This run uses the IHP SG13G2 PDK with a modified .lib file. The gates' delay, capacitance and power values were changed, so the results differ from those of the original IHP SG13G2. The other PDK files (.lef, .gds, wire RC) are unchanged.

--- src/rtl/status_wr_pkg.sv ---
// Shared types and constants for the status-record write sequencer.
package status_wr_pkg;

  typedef enum logic [1:0] {
    StIdle  = 2'd0,
    StStart = 2'd1,
    StWait  = 2'd2
  } wr_state_e;

  localparam int unsigned WR_DATA_W = 256;

  // Ring geometry for the default configuration; instances derive their own via the helpers.
  localparam int unsigned DEF_DATA_W       = 64;
  localparam int unsigned DEF_REGION_BYTES = 4096;
  localparam logic [31:0] DEF_BASE_ADDR    = 32'h1000_0000;
  localparam int unsigned BYTES_PER_REC    = DEF_DATA_W / 8;
  localparam logic [31:0] RING_END         = DEF_BASE_ADDR + 32'(DEF_REGION_BYTES);

  function automatic int unsigned bytes_per_rec(input int unsigned data_w);
    return data_w / 8;
  endfunction

endpackage

--- src/rtl/status_wr_ctrl_if.sv ---
// Write-request channel between the sequencer (master) and the AXI write engine (slave).
interface status_wr_ctrl_if #(
  parameter int unsigned ADDR_W = 32
);
  import status_wr_pkg::*;

  logic                 WR_START;
  logic [ADDR_W-1:0]    WR_ADRS;
  logic [WR_DATA_W-1:0] WR_DATA_IN;
  logic                 WR_DONE;

  modport master (
    output WR_START,
    output WR_ADRS,
    output WR_DATA_IN,
    input  WR_DONE
  );

  modport slave (
    input  WR_START,
    input  WR_ADRS,
    input  WR_DATA_IN,
    output WR_DONE
  );

endinterface

--- src/rtl/status_wr_fifo.sv ---
// Show-ahead synchronous FIFO with flush; full/empty derived from a registered occupancy count.
module status_wr_fifo #(
  parameter int unsigned DATA_W = 64,
  parameter int unsigned DEPTH  = 4
) (
  input  logic              clk,
  input  logic              rst_n,
  input  logic              flush,
  input  logic              push,
  input  logic              pop,
  input  logic [DATA_W-1:0] wdata,
  output logic [DATA_W-1:0] head,
  output logic              full,
  output logic              empty
);

  localparam int unsigned PtrW = (DEPTH > 1) ? $clog2(DEPTH) : 1;

  logic [DATA_W-1:0] mem_q [DEPTH];
  logic [PtrW-1:0]   wr_ptr_q, rd_ptr_q;
  logic [PtrW:0]     count_q;
  logic              do_push, do_pop;

  assign full    = (count_q == (PtrW + 1)'(DEPTH));
  assign empty   = (count_q == '0);
  assign do_push = push && !full;
  assign do_pop  = pop && !empty;
  assign head    = mem_q[rd_ptr_q];

  always_ff @(posedge clk) begin
    if (do_push && !flush) begin
      mem_q[wr_ptr_q] <= wdata;
    end
  end

  always_ff @(posedge clk or negedge rst_n) begin
    if (!rst_n) begin
      wr_ptr_q <= '0;
      rd_ptr_q <= '0;
      count_q  <= '0;
    end else if (flush) begin
      wr_ptr_q <= '0;
      rd_ptr_q <= '0;
      count_q  <= '0;
    end else begin
      if (do_push) wr_ptr_q <= wr_ptr_q + PtrW'(1);
      if (do_pop)  rd_ptr_q <= rd_ptr_q + PtrW'(1);
      if (do_push && !do_pop)      count_q <= count_q + 1'b1;
      else if (!do_push && do_pop) count_q <= count_q - 1'b1;
    end
  end

endmodule

--- src/rtl/status_wr_ctrl.sv ---
// Status-record write sequencer: buffers records and issues one START/DONE write each into a ring.
// Optional WAIT-state timeout is enabled by defining STATUS_WR_TIMEOUT_EN.
module status_wr_ctrl
  import status_wr_pkg::*;
#(
  parameter int unsigned       DATA_W       = 64,
  parameter int unsigned       ADDR_W       = 32,
  parameter logic [ADDR_W-1:0] BASE_ADDR    = 32'h1000_0000,
  parameter int unsigned       REGION_BYTES = 4096,
  parameter int unsigned       FIFO_DEPTH   = 4,
  parameter int unsigned       DONE_TIMEOUT = 1024
) (
  input  logic              ACLK,
  input  logic              ARESETN,
  input  logic              clear,
  input  logic              in_valid,
  input  logic [DATA_W-1:0] in_data,
  output logic              in_ready,
  status_wr_ctrl_if.master  wr,
  output logic              busy,
  output logic [31:0]       wr_count,
  output logic [15:0]       drop_count,
  output logic              timeout_err
);

  localparam int unsigned       RecBytes    = bytes_per_rec(DATA_W);
  localparam logic [ADDR_W-1:0] RingEndAddr = ADDR_W'(BASE_ADDR + ADDR_W'(REGION_BYTES));

  wr_state_e         state_q, state_d;
  logic [ADDR_W-1:0] adrs_q, adrs_next;
  logic [DATA_W-1:0] data_q, head;
  logic [31:0]       wr_count_q;
  logic [15:0]       drop_count_q;
  logic              abort_q, abort_d;
  logic              full, empty, push, pop;
  logic              timeout_hit, wait_exit, done_ok, latch;

  assign in_ready = !full;
  assign push     = in_valid && !full && !clear;

  status_wr_fifo #(
    .DATA_W (DATA_W),
    .DEPTH  (FIFO_DEPTH)
  ) u_fifo (
    .clk   (ACLK),
    .rst_n (ARESETN),
    .flush (clear),
    .push  (push),
    .pop   (pop),
    .wdata (in_data),
    .head  (head),
    .full  (full),
    .empty (empty)
  );

  always_ff @(posedge ACLK or negedge ARESETN) begin
    if (!ARESETN) state_q <= StIdle;
    else          state_q <= state_d;
  end

  always_comb begin
    state_d = state_q;
    unique case (state_q)
      StIdle:  if (!empty && !clear) state_d = StStart;
      StStart: state_d = StWait;
      StWait:  if (wr.WR_DONE || timeout_hit) state_d = StIdle;
      default: state_d = StIdle;
    endcase
  end

  always_comb begin
    wr.WR_START = (state_q == StStart);
    pop         = (state_q == StStart);
    busy        = (state_q != StIdle) || !empty;
  end

  assign wait_exit = (state_q == StWait) && (wr.WR_DONE || timeout_hit);
  assign done_ok   = (state_q == StWait) && wr.WR_DONE && !abort_q;
  assign latch     = (state_q == StIdle) && !empty && !clear;
  assign adrs_next = (adrs_q + ADDR_W'(RecBytes) == RingEndAddr) ? BASE_ADDR
                                                                  : adrs_q + ADDR_W'(RecBytes);

  // A clear during an in-flight write lets it finish but suppresses its bookkeeping.
  always_comb begin
    abort_d = abort_q;
    if (wait_exit)                          abort_d = 1'b0;
    else if (clear && state_q != StIdle)    abort_d = 1'b1;
  end

  always_ff @(posedge ACLK or negedge ARESETN) begin
    if (!ARESETN) begin
      adrs_q       <= BASE_ADDR;
      data_q       <= '0;
      wr_count_q   <= '0;
      drop_count_q <= '0;
      abort_q      <= 1'b0;
    end else begin
      abort_q <= abort_d;
      if (latch) data_q <= head;
      if (clear) begin
        adrs_q       <= BASE_ADDR;
        wr_count_q   <= '0;
        drop_count_q <= '0;
      end else begin
        if (done_ok) begin
          adrs_q     <= adrs_next;
          wr_count_q <= wr_count_q + 32'd1;
        end
        if (in_valid && full && drop_count_q != 16'hFFFF) begin
          drop_count_q <= drop_count_q + 16'd1;
        end
      end
    end
  end

  assign wr.WR_ADRS    = adrs_q;
  assign wr.WR_DATA_IN = WR_DATA_W'(data_q);
  assign wr_count      = wr_count_q;
  assign drop_count    = drop_count_q;

`ifdef STATUS_WR_TIMEOUT_EN
  logic [31:0] wait_cnt_q;
  logic        timeout_err_q;

  assign timeout_hit = (state_q == StWait) && !wr.WR_DONE &&
                       (wait_cnt_q == 32'(DONE_TIMEOUT - 1));

  always_ff @(posedge ACLK or negedge ARESETN) begin
    if (!ARESETN) begin
      wait_cnt_q    <= '0;
      timeout_err_q <= 1'b0;
    end else begin
      wait_cnt_q <= (state_q == StWait) ? wait_cnt_q + 32'd1 : '0;
      if (clear)            timeout_err_q <= 1'b0;
      else if (timeout_hit) timeout_err_q <= 1'b1;
    end
  end

  assign timeout_err = timeout_err_q;
`else
  logic unused_done_timeout;
  assign unused_done_timeout = ^DONE_TIMEOUT;
  assign timeout_hit         = 1'b0;
  assign timeout_err         = 1'b0;
`endif

endmodule
--- src/flat_wrapper.sv ---
// flat-port wrapper written by rule: the top's interface ports become plain ports
module status_wr_ctrl_flat import status_wr_pkg::*;
#(
  parameter int unsigned       DATA_W       = 64,
  parameter int unsigned       ADDR_W       = 32,
  parameter logic [ADDR_W-1:0] BASE_ADDR    = 32'h1000_0000,
  parameter int unsigned       REGION_BYTES = 4096,
  parameter int unsigned       FIFO_DEPTH   = 4,
  parameter int unsigned       DONE_TIMEOUT = 1024
)
  (ACLK, ARESETN, clear, in_valid, in_data, in_ready, busy, wr_count, drop_count, timeout_err, wr_WR_START, wr_WR_ADRS, wr_WR_DATA_IN, wr_WR_DONE);
  status_wr_ctrl_if #(.ADDR_W(ADDR_W)) wr_i ();
  input  logic ACLK;
  input  logic ARESETN;
  input  logic clear;
  input  logic in_valid;
  input  logic [DATA_W-1:0] in_data;
  output logic in_ready;
  output logic busy;
  output logic [31:0] wr_count;
  output logic [15:0] drop_count;
  output logic timeout_err;
  output wire logic [$bits(wr_i.WR_START)-1:0] wr_WR_START;
  output wire logic [$bits(wr_i.WR_ADRS)-1:0] wr_WR_ADRS;
  output wire logic [$bits(wr_i.WR_DATA_IN)-1:0] wr_WR_DATA_IN;
  input wire logic [$bits(wr_i.WR_DONE)-1:0] wr_WR_DONE;
  assign wr_WR_START = wr_i.WR_START;
  assign wr_WR_ADRS = wr_i.WR_ADRS;
  assign wr_WR_DATA_IN = wr_i.WR_DATA_IN;
  assign wr_i.WR_DONE = wr_WR_DONE;
  status_wr_ctrl #(.DATA_W(DATA_W), .ADDR_W(ADDR_W), .BASE_ADDR(BASE_ADDR), .REGION_BYTES(REGION_BYTES), .FIFO_DEPTH(FIFO_DEPTH), .DONE_TIMEOUT(DONE_TIMEOUT)) u_core (.ACLK(ACLK), .ARESETN(ARESETN), .clear(clear), .in_valid(in_valid), .in_data(in_data), .in_ready(in_ready), .wr(wr_i), .busy(busy), .wr_count(wr_count), .drop_count(drop_count), .timeout_err(timeout_err));
endmodule
--- config.mk ---
export PLATFORM = ihp-sg13g2
export DESIGN_NAME = status_wr_ctrl_flat
export DESIGN_NICKNAME = d
export VERILOG_FILES = /design/src/rtl/status_wr_pkg.sv /design/src/rtl/status_wr_ctrl_if.sv /design/src/rtl/status_wr_fifo.sv /design/src/rtl/status_wr_ctrl.sv /design/src/flat_wrapper.sv
export SDC_FILE = /design/constraint.sdc
export NUM_CORES = 1
export LEC_CHECK = 0
export BUFFER_PORTS_ARGS = -buffer_cell sg13g2_buf_2
export CORE_MARGIN = 24
export CORE_UTILIZATION = 55
export CTS_CLUSTER_DIAMETER = 60
export DETAILED_ROUTE_END_ITERATION = 7
export LIB_FILES = /design/modified/sg13g2_stdcell_typ_1p20V_25C.lib
export PLACE_DENSITY = 0.82
export REMOVE_ABC_BUFFERS = 1
export SYNTH_ARGS = -nofsm -noshare
export SYNTH_HDL_FRONTEND = slang
export SYNTH_SLANG_ARGS = --single-unit
--- constraint.sdc ---
create_clock -name ACLK -period 2.1 [get_ports ACLK]
set_input_delay 0.42 -clock ACLK [delete_from_list [all_inputs] [get_ports ACLK]]
set_output_delay 0.42 -clock ACLK [all_outputs]
set_load 0.01 [all_outputs]
--- ihp-sg13g2_excerpts/config.mk ---
# Some lines of ihp-sg13g2/config.mk
# The design's config.mk overrides what is set with ?=.
export DONT_USE_CELLS += \
sg13g2_lgcp_1 \
sg13g2_sighold \
sg13g2_slgcp_1 \
sg13g2_dfrbp_2
export IO_PLACER_V ?= Metal2
export IO_PLACER_H ?= Metal3
export MIN_ROUTING_LAYER    ?= Metal2
export MAX_ROUTING_LAYER    ?= Metal5
--- ihp-sg13g2_excerpts/tech.lef ---
# Some lines of ihp-sg13g2/lef/sg13g2_tech.lef
LAYER Metal2
  TYPE ROUTING ;
  DIRECTION VERTICAL ;
  PITCH 0.48 ;
  WIDTH 0.20 ;
END Metal2
LAYER Metal3
  TYPE ROUTING ;
  DIRECTION HORIZONTAL ;
  PITCH 0.42 ;
  WIDTH 0.20 ;
END Metal3
LAYER Metal4
  TYPE ROUTING ;
  DIRECTION VERTICAL ;
  PITCH 0.48 ;
  WIDTH 0.20 ;
END Metal4
LAYER Metal5
  TYPE ROUTING ;
  DIRECTION HORIZONTAL ;
  PITCH 0.42 ;
  WIDTH 0.20 ;
END Metal5
# Some lines of ihp-sg13g2/lef/sg13g2_stdcell.lef
SITE CoreSite
  CLASS CORE ;
  SIZE 0.48 BY 3.78 ;
END CoreSite
--- ihp-sg13g2_excerpts/setRC.tcl ---
# Some lines of ihp-sg13g2/setRC.tcl
# Resistance in kohm and capacitance in pF, per um of wire. Final timing uses extracted values instead.
set_layer_rc -layer Metal2 -resistance 2.53519E-03 -capacitance 1.69121E-04
set_layer_rc -layer Metal3 -resistance 1.54329E-03 -capacitance 1.82832E-04
set_layer_rc -layer Metal4 -resistance 6.31424E-04 -capacitance 1.66454E-04
set_layer_rc -layer Metal5 -resistance 6.84051E-04 -capacitance 8.57431E-05
set_wire_rc -signal -resistance 2.07259E-03 -capacitance 1.73072E-04
set_wire_rc -clock -resistance 2.48603E-03 -capacitance 1.44812E-04
--- ihp-sg13g2_excerpts/modified/cells.lib ---
/* modified .lib (not the original values) */
/* Excerpt of the modified library that the flow read. It holds, for a selection of cell families,
   the type with the most total area after synthesis of run 1. It also covers part of the worst
   setup path after synthesis of run 1. Delay tables are given for some arcs of that path, cut to
   the rows and columns near its slews and loads. Where several tables fit an arc's edges, the
   slowest sets its delay; tables that set no delay on this path are left out. Further tables are
   examples, with their first few index points only. Other cells, attributes and tables are omitted.
   */
/* /design/modified/sg13g2_stdcell_typ_1p20V_25C.lib (modified) */
library (sg13g2_stdcell_typ_1p20V_25C) {
  delay_model : table_lookup;
  capacitive_load_unit (1,pf);
  leakage_power_unit : "1pW";
  time_unit : "1ns";
  voltage_unit : "1V";
  input_threshold_pct_fall : 50;
  input_threshold_pct_rise : 50;
  nom_voltage : 1.2;
  output_threshold_pct_fall : 50;
  output_threshold_pct_rise : 50;
  slew_lower_threshold_pct_fall : 20;
  slew_lower_threshold_pct_rise : 20;
  slew_upper_threshold_pct_fall : 80;
  slew_upper_threshold_pct_rise : 80;
  power_lut_template (POWER_7x7ds1) {
    variable_1 : input_transition_time;
    variable_2 : total_output_net_capacitance;
  }
  lu_table_template (TIMING_DELAY_7x7ds1) {
    variable_1 : input_net_transition;
    variable_2 : total_output_net_capacitance;
  }
  power_lut_template (passive_POWER_7x1ds1) {
    variable_1 : input_transition_time;
  }
  cell (sg13g2_a21oi_1) {
    area : 9.072;
    cell_leakage_power : 53.8042;
    pin (Y) {
      direction : "output";
      function : "!((A1*A2)+B1)";
      timing () {
        related_pin : "A1";
        timing_sense : negative_unate;
        timing_type : combinational;
        cell_rise (TIMING_DELAY_7x7ds1) {
          index_1 ("0.0186, 0.0966");
          index_2 ("0.001, 0.0234, 0.039");
          values ( \
            "0.0581686, 0.221592, 0.333233", \
            "0.0900833, 0.261841, 0.374008" \
          );
        }
      }
    }
    pin (A1) {
      direction : "input";
      capacitance : 0.00301392;
    }
    pin (A2) {
      direction : "input";
      capacitance : 0.00304949;
    }
    pin (B1) {
      direction : "input";
      capacitance : 0.00287829;
    }
  }
  cell (sg13g2_and4_1) {
    area : 14.5152;
    cell_leakage_power : 66.84;
    pin (X) {
      direction : "output";
      function : "(A*B*C*D)";
      timing () {
        related_pin : "D";
        timing_sense : positive_unate;
        timing_type : combinational;
        cell_rise (TIMING_DELAY_7x7ds1) {
          index_1 ("0.174, 0.3294");
          index_2 ("0.001, 0.0234");
          values ( \
            "0.248354, 0.359597", \
            "0.290013, 0.404835" \
          );
        }
      }
    }
    pin (A) {
      direction : "input";
      capacitance : 0.00284372;
    }
    pin (B) {
      direction : "input";
      capacitance : 0.00299495;
    }
    pin (C) {
      direction : "input";
      capacitance : 0.00298943;
    }
    pin (D) {
      direction : "input";
      capacitance : 0.00299898;
    }
  }
  cell (sg13g2_buf_1) {
    area : 7.2576;
    cell_leakage_power : 76.1187;
    pin (X) {
      direction : "output";
      function : "A";
      internal_power () {
        related_pin : "A";
        rise_power (POWER_7x7ds1) {
          index_1 ("0.0186, 0.0966");
          index_2 ("0.001, 0.0234, 0.039");
          values ( \
            "0.0078859, 0.0084517, 0.00843717", \
            "0.00751141, 0.00797517, 0.00808116" \
          );
        }
      }
    }
    pin (A) {
      direction : "input";
      capacitance : 0.00301031;
    }
  }
  cell (sg13g2_buf_4) {
    area : 14.5152;
    pin (X) {
      direction : "output";
      function : "A";
      timing () {
        related_pin : "A";
        timing_sense : positive_unate;
        timing_type : combinational;
        cell_fall (TIMING_DELAY_7x7ds1) {
          index_1 ("0.0186, 0.0966, 0.174");
          index_2 ("0.001, 0.0936");
          values ( \
            "0.063069, 0.127912", \
            "0.100844, 0.166706", \
            "0.12577, 0.193739" \
          );
        }
      }
    }
    pin (A) {
      direction : "input";
      capacitance : 0.00492386;
    }
  }
  cell (sg13g2_dfrbpq_1) {
    area : 48.9888;
    cell_leakage_power : 306.31;
    pin (Q) {
      direction : "output";
      function : "IQ";
      timing () {
        related_pin : "CLK";
        timing_sense : non_unate;
        timing_type : rising_edge;
        cell_rise (TIMING_DELAY_7x7ds1) {
          index_1 ("0.0186, 0.0966");
          index_2 ("0.001, 0.0234");
          values ( \
            "0.154749, 0.21934", \
            "0.191944, 0.257105" \
          );
        }
      }
    }
    pin (CLK) {
      direction : "input";
      capacitance : 0.00276968;
      internal_power () {
        rise_power (passive_POWER_7x1ds1) {
          index_1 ("0.0186, 0.0966");
          values ( \
            "0.0149132, 0.0143917" \
          );
        }
      }
    }
    pin (D) {
      direction : "input";
      capacitance : 0.00141962;
    }
    pin (RESET_B) {
      direction : "input";
      capacitance : 0.00508666;
    }
    ff (IQ,IQN) {
      clear : "RESET_B'";
      clocked_on : "CLK";
      next_state : "D";
    }
  }
  cell (sg13g2_inv_1) {
    area : 5.4432;
    cell_leakage_power : 33.3917;
    pin (Y) {
      direction : "output";
      function : "!(A)";
      timing () {
        related_pin : "A";
        timing_sense : negative_unate;
        timing_type : combinational;
        cell_rise (TIMING_DELAY_7x7ds1) {
          index_1 ("0.0186, 0.0966, 0.174");
          index_2 ("0.001, 0.0234");
          values ( \
            "0.0211816, 0.0874438", \
            "0.0410284, 0.1312", \
            "0.0509431, 0.165861" \
          );
        }
      }
    }
    pin (A) {
      direction : "input";
      capacitance : 0.00344094;
    }
  }
  cell (sg13g2_mux2_1) {
    area : 18.144;
    cell_leakage_power : 113.316;
    pin (X) {
      direction : "output";
      function : "(!S*A0)+(S*A1)";
      timing () {
        related_pin : "S";
        timing_sense : negative_unate;
        timing_type : combinational;
        when : "(A0 * !A1)";
        cell_fall (TIMING_DELAY_7x7ds1) {
          index_1 ("0.0186, 0.0966");
          index_2 ("0.001, 0.0234, 0.039");
          values ( \
            "0.145537, 0.214918, 0.252852", \
            "0.180592, 0.249897, 0.287958" \
          );
        }
      }
      internal_power () {
        related_pin : "S";
        rise_power (POWER_7x7ds1) {
          index_1 ("0.0186, 0.0966, 0.174");
          index_2 ("0.001, 0.0234, 0.039");
          values ( \
            "0.00916754, 0.00955194, 0.00957972", \
            "0.00907528, 0.0094402, 0.00949918", \
            "0.00904377, 0.00933718, 0.00939939" \
          );
        }
      }
    }
    pin (A0) {
      direction : "input";
      capacitance : 0.00275274;
    }
    pin (A1) {
      direction : "input";
      capacitance : 0.00285576;
    }
    pin (S) {
      direction : "input";
      capacitance : 0.00499981;
    }
  }
  cell (sg13g2_nand4_1) {
    area : 10.8864;
    cell_leakage_power : 42.123;
    pin (Y) {
      direction : "output";
      function : "!(A*B*C*D)";
      timing () {
        related_pin : "C";
        timing_sense : negative_unate;
        timing_type : combinational;
        cell_fall (TIMING_DELAY_7x7ds1) {
          index_1 ("0.0186, 0.0966");
          index_2 ("0.001, 0.0234");
          values ( \
            "0.0799816, 0.259685", \
            "0.105888, 0.289973" \
          );
        }
      }
    }
    pin (A) {
      direction : "input";
      capacitance : 0.00275619;
    }
    pin (B) {
      direction : "input";
      capacitance : 0.00288993;
    }
    pin (C) {
      direction : "input";
      capacitance : 0.00290791;
    }
    pin (D) {
      direction : "input";
      capacitance : 0.00287937;
    }
  }
  cell (sg13g2_nor2_1) {
    area : 7.2576;
    cell_leakage_power : 31.5109;
    pin (Y) {
      direction : "output";
      function : "!(A+B)";
    }
    pin (A) {
      direction : "input";
      capacitance : 0.00349678;
    }
    pin (B) {
      direction : "input";
      capacitance : 0.00335692;
    }
  }
  cell (sg13g2_nor2b_2) {
    area : 12.7008;
    pin (Y) {
      direction : "output";
      function : "!(A+!B_N)";
      timing () {
        related_pin : "B_N";
        timing_sense : positive_unate;
        timing_type : combinational;
        cell_rise (TIMING_DELAY_7x7ds1) {
          index_1 ("0.0186, 0.0966");
          index_2 ("0.001, 0.0468");
          values ( \
            "0.0871986, 0.23752", \
            "0.129408, 0.279861" \
          );
        }
      }
    }
    pin (A) {
      direction : "input";
      capacitance : 0.0065224;
    }
    pin (B_N) {
      direction : "input";
      capacitance : 0.00308254;
    }
  }
  cell (sg13g2_o21ai_1) {
    area : 9.072;
    cell_leakage_power : 82.316;
    pin (Y) {
      direction : "output";
      function : "!((A1+A2)*B1)";
      timing () {
        related_pin : "A1";
        timing_sense : negative_unate;
        timing_type : combinational;
        cell_rise (TIMING_DELAY_7x7ds1) {
          index_1 ("0.0186, 0.0966");
          index_2 ("0.001, 0.0234, 0.039");
          values ( \
            "0.0915729, 0.306369, 0.453448", \
            "0.130627, 0.350764, 0.498231" \
          );
        }
      }
    }
    pin (A1) {
      direction : "input";
      capacitance : 0.00397843;
    }
    pin (A2) {
      direction : "input";
      capacitance : 0.00394191;
    }
    pin (B1) {
      direction : "input";
      capacitance : 0.00378736;
    }
  }
  cell (sg13g2_or4_1) {
    area : 14.5152;
    cell_leakage_power : 45.9203;
    pin (X) {
      direction : "output";
      function : "(A+B+C+D)";
      timing () {
        related_pin : "A";
        timing_sense : positive_unate;
        timing_type : combinational;
        cell_rise (TIMING_DELAY_7x7ds1) {
          index_1 ("0.0186, 0.0966");
          index_2 ("0.001, 0.0234, 0.039");
          values ( \
            "0.0749805, 0.152282, 0.201327", \
            "0.122799, 0.199931, 0.248993" \
          );
        }
      }
    }
    pin (A) {
      direction : "input";
      capacitance : 0.00243258;
    }
    pin (B) {
      direction : "input";
      capacitance : 0.00234732;
    }
    pin (C) {
      direction : "input";
      capacitance : 0.00231653;
    }
    pin (D) {
      direction : "input";
      capacitance : 0.00223935;
    }
  }
  cell (sg13g2_tiehi) {
    area : 7.2576;
    cell_leakage_power : 21.4845;
    pin (L_HI) {
      direction : "output";
      function : "1";
    }
  }
  cell (sg13g2_xnor2_1) {
    area : 14.5152;
    cell_leakage_power : 87.6452;
    pin (Y) {
      direction : "output";
      function : "!(A^B)";
      timing () {
        related_pin : "A";
        timing_sense : non_unate;
        timing_type : combinational;
        cell_rise (TIMING_DELAY_7x7ds1) {
          index_1 ("0.0186, 0.0966, 0.174");
          index_2 ("0.001, 0.0234");
          values ( \
            "0.0756106, 0.259117", \
            "0.113894, 0.30383", \
            "0.137676, 0.34245" \
          );
        }
      }
    }
    pin (A) {
      direction : "input";
      capacitance : 0.00624019;
    }
    pin (B) {
      direction : "input";
      capacitance : 0.00564802;
    }
  }
}
(results with the modified .lib)
# Word level (Yosys, flattened, before mapping)
# Memory sizes are Yosys's and may differ from the RTL's. A register that Yosys moved wholly into a read port is not among the register bits.
# Cells that the tools add are included.
# totals
elab_cells	77
inputBits	69
output_inout_bits	340
ff_bits	90
n_memories	1
mem_bits_rw	256
# op_classes
reduce_logical	33
n_eq_ne	7
addsub	7
muxes	21
# mem_list
memory	depth	width	rd	rd_ports_with_merged_regs	wr	line_no	source
u_core.u_fifo.mem_q	4	64	1	1	1	status_wr_fifo.sv:19	logic [DATA_W-1:0] mem_q [DEPTH];
# op_table
operator	n
32-bit two-way mux	5
32-bit by 1-bit adder with 32-bit output (second input constant)	1
32-bit by 4-bit adder with 32-bit output (second input constant)	1
32-bit by 29-bit equality test with 1-bit output (second input constant)	1
16-bit two-way mux	2
16-bit by 1-bit adder with 16-bit output (second input constant)	1
16-bit inequality test (second input constant)	1
1-bit logical AND	15
2-bit two-way mux	6
2-bit nonzero test	6
3-bit two-way mux	3
1-bit zero test	7
2-bit one-hot mux with 3 select lines	1
2-bit by 1-bit adder with 2-bit output (second input constant)	2
1-bit two-way mux	4
3-bit by 1-bit adder with 3-bit output (second input constant)	1
3-bit equality test (second input constant)	1
3-bit zero test	1
3-bit nonzero test	1
3-bit by 1-bit subtractor with 3-bit output (second input constant)	1
2-bit by 1-bit equality test with 1-bit output (second input constant)	1
2-bit equality test (second input constant)	1
2-bit zero test	1
2-bit by 1-bit inequality test with 1-bit output (second input constant)	1
3 further kinds	3

# Depth between registers and ports, before layout
# Gate-level depths: netlist of run 1.
# logic_depth
ltp_word	10
ltp_mapped	8
depth_no_buf	5

# By module
# A second synthesis of run 1 with hierarchy kept.
# hier_totals
cells_unflattened	1469
area_unflattened_um2	35255.6
# modules_own_cells
module	instances	area_each_um2	cells_each	seq_area_each_um2
status_wr_fifo	1	21743.8	680	12884.1
status_wr_ctrl	1	13511.8	789	7054.4

# Worst setup path before layout of run 1
# OpenSTA, ideal clock, no wires.
# synth_path
path_type	input port to flip-flop
from	input wr_WR_DONE
to	register u_core.wr_count_q[21] (netlist: u_core.wr_count[21])
setup_ns	0.121
stages	6
path_buffers	1
slack_ns	0.418
t_required_ns	1.979
t_arrival_ns	1.561
path_cell_list	nor2b_2 nand4_1 buf_4 nor4_2 and4_1 mux2_1
# synth_between
elab_chain_len	3
# synth_rtl
element	line_no	source
from (decl)	flat_wrapper.sv:26	input wire logic [$bits(wr_i.WR_DONE)-1:0] wr_WR_DONE;
1-bit logical AND (2 in series)	status_wr_ctrl.sv:78	assign done_ok = (state_q == StWait) && wr.WR_DONE && !abort_q;
2-bit nonzero test (no line)	n/a	
to (signal assigned)	status_wr_ctrl.sv:107	wr_count_q <= wr_count_q + 32'd1;
to (decl)	status_wr_ctrl.sv:32	logic [31:0] wr_count_q;
# Every way passes these cells.
# A chain may end at the register's enable or synchronous reset.

# Worst setup path in the final report of run 1
# layout_path
from	register u_core.wr_count_q[10] (netlist: u_core.wr_count[10])
to	register u_core.wr_count_q[19] (netlist: u_core.wr_count[19])
# layout_between
elab_chain_len	3
# layout_rtl
element	line_no	source
32-bit by 1-bit adder with 32-bit output	status_wr_ctrl.sv:107	
32-bit two-way mux	status_wr_ctrl.sv:105	if (done_ok) begin
32-bit two-way mux	status_wr_ctrl.sv:100	if (clear) begin
# Every way passes these cells. The select of a mux whose other input is x is not followed.

# Use of the excerpt's cells after synthesis of run 1
# synth_cell_usage
lib_cell	n	area_um2
dfrbpq_1	407	19938.4
mux2_1	345	6259.7
buf_1	241	1749.1
nor2_1	76	551.6
xnor2_1	29	420.9
nand4_1	25	272.2
a21oi_1	16	145.2
and4_1	10	145.2
inv_1	21	114.3
o21ai_1	9	81.6
or4_1	5	72.6
nor2b_2	2	25.4
buf_4	1	14.5
tiehi	1	7.3
other types (21)	274	4552.3
all cells	1462	34350.1

# Worst setup path after synthesis of run 1, arc by arc
# OpenSTA, ideal clock, no wires.
# synth_launch
path_type	input port to flip-flop
port_arrival_ns	0.4200
# synth_path_arcs
lib_cell	pins	edge_in_out	in_slew_ns	load_cap_pF	cell_delay_ns
nor2b_2	B_N->Y	rise->rise	0.0000	0.0091	0.1036
nand4_1	C->Y	rise->fall	0.0682	0.0047	0.1267
buf_4	A->X	fall->fall	0.1007	0.0401	0.1300
nor4_2	A->Y	fall->rise	0.0474	0.0267	0.3054
and4_1	D->X	rise->rise	0.3145	0.0050	0.3067
mux2_1	S->X	rise->fall	0.0658	0.0014	0.1681
# synth_capture
t_arrival_ns	1.5605
t_required_ns	1.9788
slack_ns	0.4182

(results with the modified .lib)
==> results of run 1 <==
==> report_power, final <==
part | switching [W] | internal, W
Clock | 0.00247 | 0.00583
Combinational | 0.00122 | 0.00199
Sequential | 0.000750 | 0.0178
Total | 0.00444 | 0.0256
==> metal layers <==
layer,vias up,wire length [microns],part of all wire (%)
Metal4,2,886,1.3
Metal2,5266,35500,53
Metal1,6100,-,-
Metal3,116,30300,45
Metal5,-,27,0.040
==> synth_stat cells, drive strengths merged <==
| library cell | count | area share (%) |
|---|---|---|
| dfrbpq | 407 | 58 |
| a22oi | 2 | 0.063 |
| tiehi | 1 | 0.021 |
| xnor2 | 29 | 1.2 |
| tielo | 1 | 0.021 |
| or4 | 5 | 0.21 |
| buf | 279 | 6.2 |
| xor2 | 16 | 0.68 |
| a21o | 3 | 0.11 |
| nand3 | 24 | 0.63 |
| nand4 | 25 | 0.79 |
| nand2b | 6 | 0.16 |
| mux4 | 64 | 7.1 |
| nand3b | 3 | 0.11 |
| nand2 | 33 | 0.70 |
| nor3 | 17 | 0.45 |
| nor2b | 31 | 0.84 |
| nor4 | 16 | 0.60 |
| mux2 | 345 | 18 |
| or2 | 1 | 0.026 |
| and3 | 9 | 0.33 |
| and4 | 11 | 0.47 |
| inv | 21 | 0.33 |
| a21oi | 16 | 0.42 |
| or3 | 2 | 0.074 |
| and2 | 9 | 0.24 |
| nor2 | 76 | 1.6 |
| o21ai | 9 | 0.24 |
| a221oi | 1 | 0.042 |
==> state kept, by name (all words and copies together), names as in the netlist <==
| register | flops |
|---|---|
| u_core.state_q | 2 |
| u_core.u_fifo.rd_ptr_q | 2 |
| u_core.wr.WR_ADRS | 29 |
| u_core.drop_count | 16 |
| u_core.u_fifo.count_q | 3 |
| u_core.u_fifo.mem_q | 256 |
| u_core.data_q | 64 |
| u_core.abort_q | 1 |
| u_core.u_fifo.wr_ptr_q | 2 |
| u_core.wr_count | 32 |
==> layout make-up <==
cell class	instances	area, sq um	area share, %
Multi-Input combinational cell	753	12100	29.3
Sequential cell	407	19900	48.1
Tie cell	452	3280	7.91
Timing Repair Buffer	351	3120	7.53
Clock inverter	7	54.4	0.131
Inverter	21	114	0.276
Clock buffer	73	2820	6.80
==> stage by stage <==
stage	instance area (sq um)	util [%]
after floorplan	35500	-
after global placement	38600	62.9
after detailed placement	38600	62.9
after CTS	41500	67.6
after global routing	41500	67.6
final	41500	67.6
==> final timing paths <==
| check | slack [ns] | endpoint | start |
|---|---|---|---|
| worst max-delay path | 0.27 | u_core.wr_count[19] | u_core.wr_count[10] |
| worst min-delay path | 0.25 | u_core.state_q[1] | wr_WR_DONE |
| worst max register to register | 0.27 | u_core.wr_count[19] | u_core.wr_count[10] |
| worst min register to register | 0.32 | u_core.u_fifo.mem_q[2][53] | u_core.u_fifo.mem_q[2][53] |
| max in group asynchronous | 1.15 | u_core.drop_count[6] | ARESETN |
| min in group asynchronous | 0.48 | u_core.data_q[22] | ARESETN |
==> logic make-up after synthesis <==
family	Yosys count	synth area share, %
buffers and inverters	300	6.57
flip-flops	407	58.0
multiplexers	409	25.3
other	2	0.0423
AND/OR/NAND/NOR	268	7.24
AO/OA/AOI/OAI	31	0.877
XOR/XNOR	45	1.90
==> impl_metrics.json, run 1 <==
{
  "outcome": "completed",
  "finalClockSkew_ns": 0.00919,
  "cts_max_level": 3,
  "cts_buffers": 64,
  "initial_core_util_pct": 56.0,
  "crit_type": "flip-flop to flip-flop",
  "holdWs_ns": 0.254,
  "clock_path_buffers": 3,
  "post-route-period-util_pct": 87.3,
  "drtAntennaViolNets": 0,
  "synth-seq-cells": 407,
  "antenna_found_initial": 0,
  "clock_latency_ns": 0.38,
  "dp.cells": 1984,
  "metal3_usage_pct": 15.8,
  "dp_slack_ns": 0.209,
  "dp_hpwl_microns": 52600,
  "cts_tree": "built",
  "yosys_warnings": 1,
  "synth_area_sq_mm": 0.0344,
  "avgSynthCellArea_sq_um": 23.5,
  "critPathBufInv": 2,
  "cts-resized-gates": 0,
  "clock-root-buffer": "buf_8",
  "drv_fanout": 0,
  "tapCellCount": 0,
  "first_iter_violations": 522,
  "fin_tns_setup_ns": 0,
  "required_ns": 2.36,
  "crit_path_start_kind": "flip-flop",
  "hold_depth": 2,
  "design.die.area_sq_mm": 0.0888,
  "slew_viol_final": 0,
  "die_h_microns": 298,
  "die_w_microns": 298,
  "leakage_nw": 678,
  "globalRoutemetal4Util_pct": 0,
  "layout.cells.non_filler": 2064,
  "setup_viol": 0,
  "max-cap-violations": 0,
  "grt_max_degree": 9,
  "coreArea_sq_mm": 0.0613,
  "n_antenna_cell": 0,
  "power_density_mw_per_mm2": 725,
  "fin_total_pwr_w": 0.0301,
  "path_clk_slew_ns": 0.03,
  "cpPeakStageDelay_ns": 0.35,
  "worst_pin_slew_ns": 0.446,
  "wl_per_cell_microns": 32.3,
  "critical_path_arrival_ns": 2.10,
  "critPathCaptureType": "flip-flop",
  "cpLargestDelayFamily": "simple AND/OR/NAND/NOR gates",
  "maxSlewHeadroom_pct": 82.2,
  "port_buffers": 212,
  "cp_cell_sequence": "and4_1 -> nand4_1 -> nor4_2 -> buf_2 -> buf_1 -> nand2_1 -> mux2_1",
  "num_vias": 11484,
  "finalHoldViolCount": 0,
  "routed_wl_microns": 66700,
  "ys_seq_area_share_pct": 58.0,
  "grt_usage_pct": 9.56,
  "rows": 65,
  "synth.distinct_cells": 35,
  "holdBufCountCts": 0,
  "crit_fanout": 7,
  "synthCells": 1462,
  "rsz0062_at_grt": "no",
  "vdd_ir_drop_max_mv": 8.27,
  "most-common-layout-cells": "dfrbpq_1, mux2_1, tiehi",
  "reg2reg_depth": 7,
  "hold_class": "input port to flip-flop",
  "viasPerCell": 5.56,
  "layout_setup_ws_ns": 0.267,
  "gp_congestion": 0.606,
  "metal2_usage_pct": 23.1,
  "final_common_cell": "dfrbpq_1",
  "layout.nets": 2119,
  "grt-ovfl-total": 0,
  "grt_pass1_vias": 12663,
  "postCtsSetupBuffers": 0,
  "fin_crit_ns": 1.83,
  "grt_busiest_layer": "Metal2",
  "drc_errors": 0,
  "cp_slowest_cell": "nor4_2",
  "fmax_mhz": 546,
  "firstDrtPassIters": 4,
  "cts_sinks": 407,
  "io_pins": 409,
  "drive_gt1_share_pct": 16.0,
  "syn_to_final_growth_pct": 20.7,
  "grt_pass1_wl_microns": 98800,
  "cp_num_cells": 7,
  "fill_cells": 2631
}
Note: power is estimated with default switching activity, not from simulation.
==> inputs of run 2 (changes only) <==
- CORE_UTILIZATION: 55 -> 45
- PLACE_DENSITY: 0.82 -> 0.69
- clock period: 2.1 -> 1.7 ns (I/O delays scaled with it)
(results with the modified .lib)
==> run 2 against run 1 <==
Net effect: via count grew 0.82%; critical path depth shrank 1; die area rose by 18%; clock skew barely moved; power increased by 24%; cell count grew 2.0%; sequential cell count stayed put; fmax grew 14%; cell area is 1.4% higher; sequential power up 23%; sequential share of layout area decreased by 0.66 points; worst hold slack got worse by 0.082 ns; critical path type unchanged.
==> impl_metrics.json, run 2 (same netlist as run 1, synthesis figures left out) <==
{
  "clock_path_buffers": 3,
  "antenna_found_initial": 0,
  "post-route-util_pct": 56.0,
  "reg2reg_slack_ns": 0.09,
  "largest_register": "u_core.u_fifo.mem_q",
  "leakage_nw": 986,
  "drtAntennaViolNets": 0,
  "gp_congestion": 0.590,
  "syn_to_final_growth_pct": 22.4,
  "grt_pass1_vias": 12728,
  "critPathCaptureType": "flip-flop",
  "slew_viol_final": 0,
  "maxSlewHeadroom_pct": 84.4,
  "dp_hpwl_microns": 53000,
  "tapCellCount": 0,
  "routed_wl_microns": 67200,
  "crit_fanout": 5,
  "reg2reg_from": "u_core.wr.WR_ADRS[15]",
  "cp_slowest_cell": "nor4_1",
  "crit_top_cell": "nand4_1",
  "critical_path_arrival_ns": 1.87,
  "grt_busiest_layer": "Metal2",
  "grt_pass1_wl_microns": 100000,
  "crit_type": "flip-flop to flip-flop",
  "cts_buffers": 63,
  "vdd_ir_drop_max_mv": 27.0,
  "layout.nets": 2164,
  "outcome": "completed",
  "reg2reg_depth": 6,
  "port_buffers": 212,
  "finalClockSkew_ns": 0.00908,
  "largest_reg_flops": 256,
  "wl_per_cell_microns": 31.9,
  "cpLargestDelayFamily": "simple AND/OR/NAND/NOR gates",
  "n_antenna_cell": 0,
  "drv_fanout": 0,
  "globalRoutemetal4Util_pct": 0.0397,
  "crit_path_start_kind": "flip-flop",
  "die_h_microns": 324,
  "metal3_usage_pct": 13.7,
  "cp_cell_sequence": "nand4_1 -> nor4_1 -> nand4_1 -> buf_1 -> or3_1 -> a21oi_1",
  "io_pins": 409,
  "design.die.area_sq_mm": 0.105,
  "die_w_microns": 324,
  "max-cap-violations": 0,
  "cts_sinks": 407,
  "grt_max_degree": 9,
  "critPathBufInv": 1,
  "fill_cells": 3769,
  "layout.cells.non_filler": 2106,
  "hold_start": "in_data[36]",
  "first_iter_violations": 436,
  "cts_max_level": 3,
  "coreArea_sq_mm": 0.0751,
  "clock_latency_ns": 0.39,
  "required_ns": 1.96,
  "min_to": "u_core.u_fifo.mem_q[3][36]",
  "final_common_cell": "dfrbpq_1",
  "power_density_mw_per_mm2": 886,
  "firstDrtPassIters": 4,
  "drive_gt1_share_pct": 17.3,
  "setup_viol": 0,
  "post-route-period-util_pct": 94.8,
  "cts_tree": "built",
  "grt-ovfl-total": 0,
  "holdBufCountCts": 0,
  "holdWs_ns": 0.172,
  "fin_crit_ns": 1.61,
  "dp.cells": 2028,
  "hold_depth": 2,
  "grt_usage_pct": 8.11,
  "drc_errors": 0,
  "metal2_usage_pct": 19.2,
  "cpPeakStageDelay_ns": 0.40,
  "rows": 72,
  "path_clk_slew_ns": 0.03,
  "hold_class": "input port to flip-flop",
  "fmax_mhz": 620,
  "finalHoldViolCount": 0,
  "initial_core_util_pct": 45.7,
  "viasPerCell": 5.50,
  "worstReg2RegEnd": "u_core.wr.WR_ADRS[26]",
  "num_vias": 11578,
  "clock-root-buffer": "buf_8",
  "worst_pin_slew_ns": 0.390,
  "most-common-layout-cells": "dfrbpq_1, mux2_1, tiehi"
}
run 2: worst max path at each step:
stage	from	to	slack (ns)	depth (start not counted)
global route	u_core.u_fifo.count_q[1]	u_core.u_fifo.mem_q[3][14]	-0.005	7
floorplan	u_core.u_fifo.count_q[1]	u_core.u_fifo.mem_q[0][0]	-4.05	4
finish	u_core.wr.WR_ADRS[15]	u_core.wr.WR_ADRS[26]	0.09	6
global placement	wr_WR_DONE	u_core.wr_count[21]	-0.01	7
detailed placement	wr_WR_DONE	u_core.wr_count[27]	-0.04	8
CTS	u_core.drop_count[1]	u_core.drop_count[10]	0.05	5
run 2: power by group:
group	internal [W]	switching (W)
registers	0.0220	0.000908
clock network	0.00725	0.00309
logic	0.00251	0.00149
total	0.0318	0.00549
run 2: final cells by class:
type / count / area, sq um / share of cell area (%)
tie: 452 / 3280 / 7.80
clock inverter: 4 / 32.7 / 0.0777
inverter: 21 / 114 / 0.272
timing repair buffer: 397 / 3650 / 8.68
multi-input combinational: 753 / 12200 / 29.0
sequential: 407 / 19900 / 47.4
clock buffer: 72 / 2830 / 6.74
run 2: what timing repair did:
action | in CTS | in global routing
pin swaps | 1 | 3
endpoints found under the setup margin | 17 | 74
resized for setup | 1 | 10
setup buffers | 1 | 1
run 2: per-stage QoR:
step | setup slack (ns) | total power (W) | cell area (sq um) | setup TNS [ns]
after floorplan | -4.05 | 0.0255 | 35500 | -891.99
after global placement | -0.0106 | 0.0270 | 39100 | -0.0166
after detailed placement | -0.0450 | 0.0271 | 39100 | -1.29
after CTS | 0.0480 | 0.0374 | 42000 | 0
after global routing | -0.00527 | 0.0383 | 42000 | -0.00527
final | 0.0882 | 0.0373 | 42000 | 0
run 2: worst register-to-register path: stages (launching register included):
cell and delay (ns):
dfrbpq_1 0.24, nand4_1 0.21, nor4_1 0.40, nand4_1 0.22, buf_1 0.16, or3_1 0.16
a21oi_1 0.10
run 2: per-layer routing:
metal / wire [microns] / vias to the layer above / part of all wire (%)
Metal5: 43 / - / 0.064
Metal4: 764 / 5 / 1.1
Metal1: - / 6193 / -
Metal2: 35400 / 5271 / 53
Metal3: 31100 / 109 / 46
==> inputs of run 3 (changes only) <==
- CORE_UTILIZATION: 45 -> 55
- PLACE_DENSITY: 0.69 -> 0.82
(results with the modified .lib)
==> run 3 against run 2 <==
Net effect: cell area is 0.51% lower; die area is 16% lower; non-clock buffer count is 12 lower; clock power hardly changed; largest cell class unchanged; sequential power hardly changed; highest routed layer unchanged; wire length is 0.26% lower; critical path type unchanged; worst hold slack better by 0.0066 ns; clock skew is 0.0028 ns higher.
==> impl_metrics.json, run 3 (same netlist as run 1, synthesis figures left out) <==
{
  "rows": 65,
  "n_antenna_cell": 0,
  "finalHoldViolCount": 0,
  "cts_buffers": 62,
  "gp_congestion": 0.609,
  "worst_pin_slew_ns": 0.364,
  "first_iter_violations": 483,
  "placed_cell_area_sq_mm": 0.0389,
  "initial_core_util_pct": 56.0,
  "layout.nets": 2151,
  "crit_top_cell": "buf_2",
  "stdcell_area_sq_mm": 0.0418,
  "grt_pass1_vias": 12661,
  "cp_slowest_cell": "dfrbpq_1",
  "drv_fanout": 0,
  "finalClockSkew_ns": 0.0119,
  "dp_hpwl_microns": 52100,
  "critical_path_arrival_ns": 1.88,
  "critPathBufInv": 3,
  "outcome": "completed",
  "num_vias": 11563,
  "design.die.area_sq_mm": 0.0888,
  "hold_class": "input port to flip-flop",
  "max-cap-violations": 0,
  "syn_to_final_growth_pct": 21.8,
  "fin_total_pwr_w": 0.0373,
  "final_common_cell": "dfrbpq_1",
  "clock_path_buffers": 3,
  "setup_viol": 0,
  "largest_reg_flops": 256,
  "grt-ovfl-total": 0,
  "largest_register": "u_core.u_fifo.mem_q",
  "maxSlewHeadroom_pct": 85.5,
  "antenna_found_initial": 0,
  "drtAntennaViolNets": 0,
  "required_ns": 1.96,
  "clock-root-buffer": "buf_8",
  "io_pins": 409,
  "power_density_mw_per_mm2": 891,
  "path_clk_slew_ns": 0.03,
  "viasPerCell": 5.54,
  "wl_per_cell_microns": 32.1,
  "routed_wl_microns": 67100,
  "drive_gt1_share_pct": 16.7,
  "cts_tree": "built",
  "rsz0062_at_grt": "yes",
  "most-common-layout-cells": "dfrbpq_1, mux2_1, tiehi",
  "cpPeakStageDelay_ns": 0.25,
  "critPathCaptureType": "flip-flop",
  "grt_usage_pct": 9.57,
  "slew_viol_final": 0,
  "crit_fanout": 7,
  "cp_cell_sequence": "or2_1 -> o21ai_1 -> buf_2 -> nor4_1 -> buf_2 -> buf_1 -> mux2_1",
  "fmax_mhz": 617,
  "firstDrtPassIters": 4,
  "grt_pass1_wl_microns": 99100,
  "tapCellCount": 0,
  "clock_latency_ns": 0.38,
  "cts_max_level": 3,
  "die_h_microns": 298,
  "coreArea_sq_mm": 0.0613,
  "die_w_microns": 298,
  "cts_sinks": 407,
  "vdd_ir_drop_max_mv": 12.1,
  "leakage_nw": 675,
  "grt_max_degree": 9,
  "drc_errors": 0,
  "crit_type": "flip-flop to flip-flop",
  "dp.cells": 2014,
  "fin_crit_ns": 1.62,
  "layout.cells.non_filler": 2089,
  "cpLargestDelayFamily": "buffers and inverters",
  "holdBufCountCts": 0,
  "post-route-period-util_pct": 95.3,
  "post-route-util_pct": 68.2,
  "port_buffers": 212,
  "crit_path_start_kind": "flip-flop"
}
run 3: worst register-to-register path, stage delays in order (launching register included):
cell and delay (ns):
dfrbpq_1 0.25, or2_1 0.15, o21ai_1 0.11, buf_2 0.13, nor4_1 0.20, buf_2 0.23, buf_1 0.23, mux2_1 0.22
run 3: path summary, 6_finish.rpt:
path                                      startpoint                        end  slack [ns]  depth (start not counted)
setup / recovery            u_core.u_fifo.count_q[0]  u_core.u_fifo.mem_q[2][2]        0.08                          7
hold / removal                            in_data[1]  u_core.u_fifo.mem_q[2][1]        0.18                          2
setup reg to reg            u_core.u_fifo.count_q[0]  u_core.u_fifo.mem_q[2][2]        0.08                          7
hold reg to reg            u_core.u_fifo.mem_q[3][3]  u_core.u_fifo.mem_q[3][3]        0.32                          1
max in group asynchronous                    ARESETN        u_core.wr_count[17]        0.93                          3
min in group asynchronous                    ARESETN       u_core.wr.WR_ADRS[8]        0.37                          2
run 3: timing repair:
action / in CTS / in global routing
endpoints found under the setup margin: 1 / 235
pin swaps: 0 / 2
setup buffers: 0 / 4
resized for setup: 1 / 12
run 3: layer usage:
| metal | routed length [microns] | track usage (%) |
|---|---|---|
| Metal2 | 36200 | 23.3 |
| Metal3 | 30100 | 15.6 |
| Metal4 | 685 | 0.183 |
| Metal5 | 41 | 0 |
run 3: layout make-up:
class                           instances  area, sq um
Multi-Input combinational cell        753        12200
Tie cell                              452         3280
Timing Repair Buffer                  385         3480
Clock buffer                           70         2820
Sequential cell                       407        19900
Inverter                               21          114
Fill cell                            2603        19500
Clock inverter                          1         10.9
run 3: where the power goes:
group          internal, W  switching, W
Sequential          0.0220      0.000926
Clock              0.00724       0.00304
Combinational      0.00253       0.00152
run 3: metrics by stage:
stage | worst slack, ns | setup TNS [ns] | hold WS [ns]
final | 0.0801 | 0 | 0.178
after global routing | -0.0409 | -1.28 | 0.136
after CTS | 0.00671 | 0 | 0.139
after detailed placement | -0.0562 | -0.876 | 0.313
after global placement | -0.0346 | -0.381 | 0.311
after floorplan | -4.05 | -891.99 | 0.303
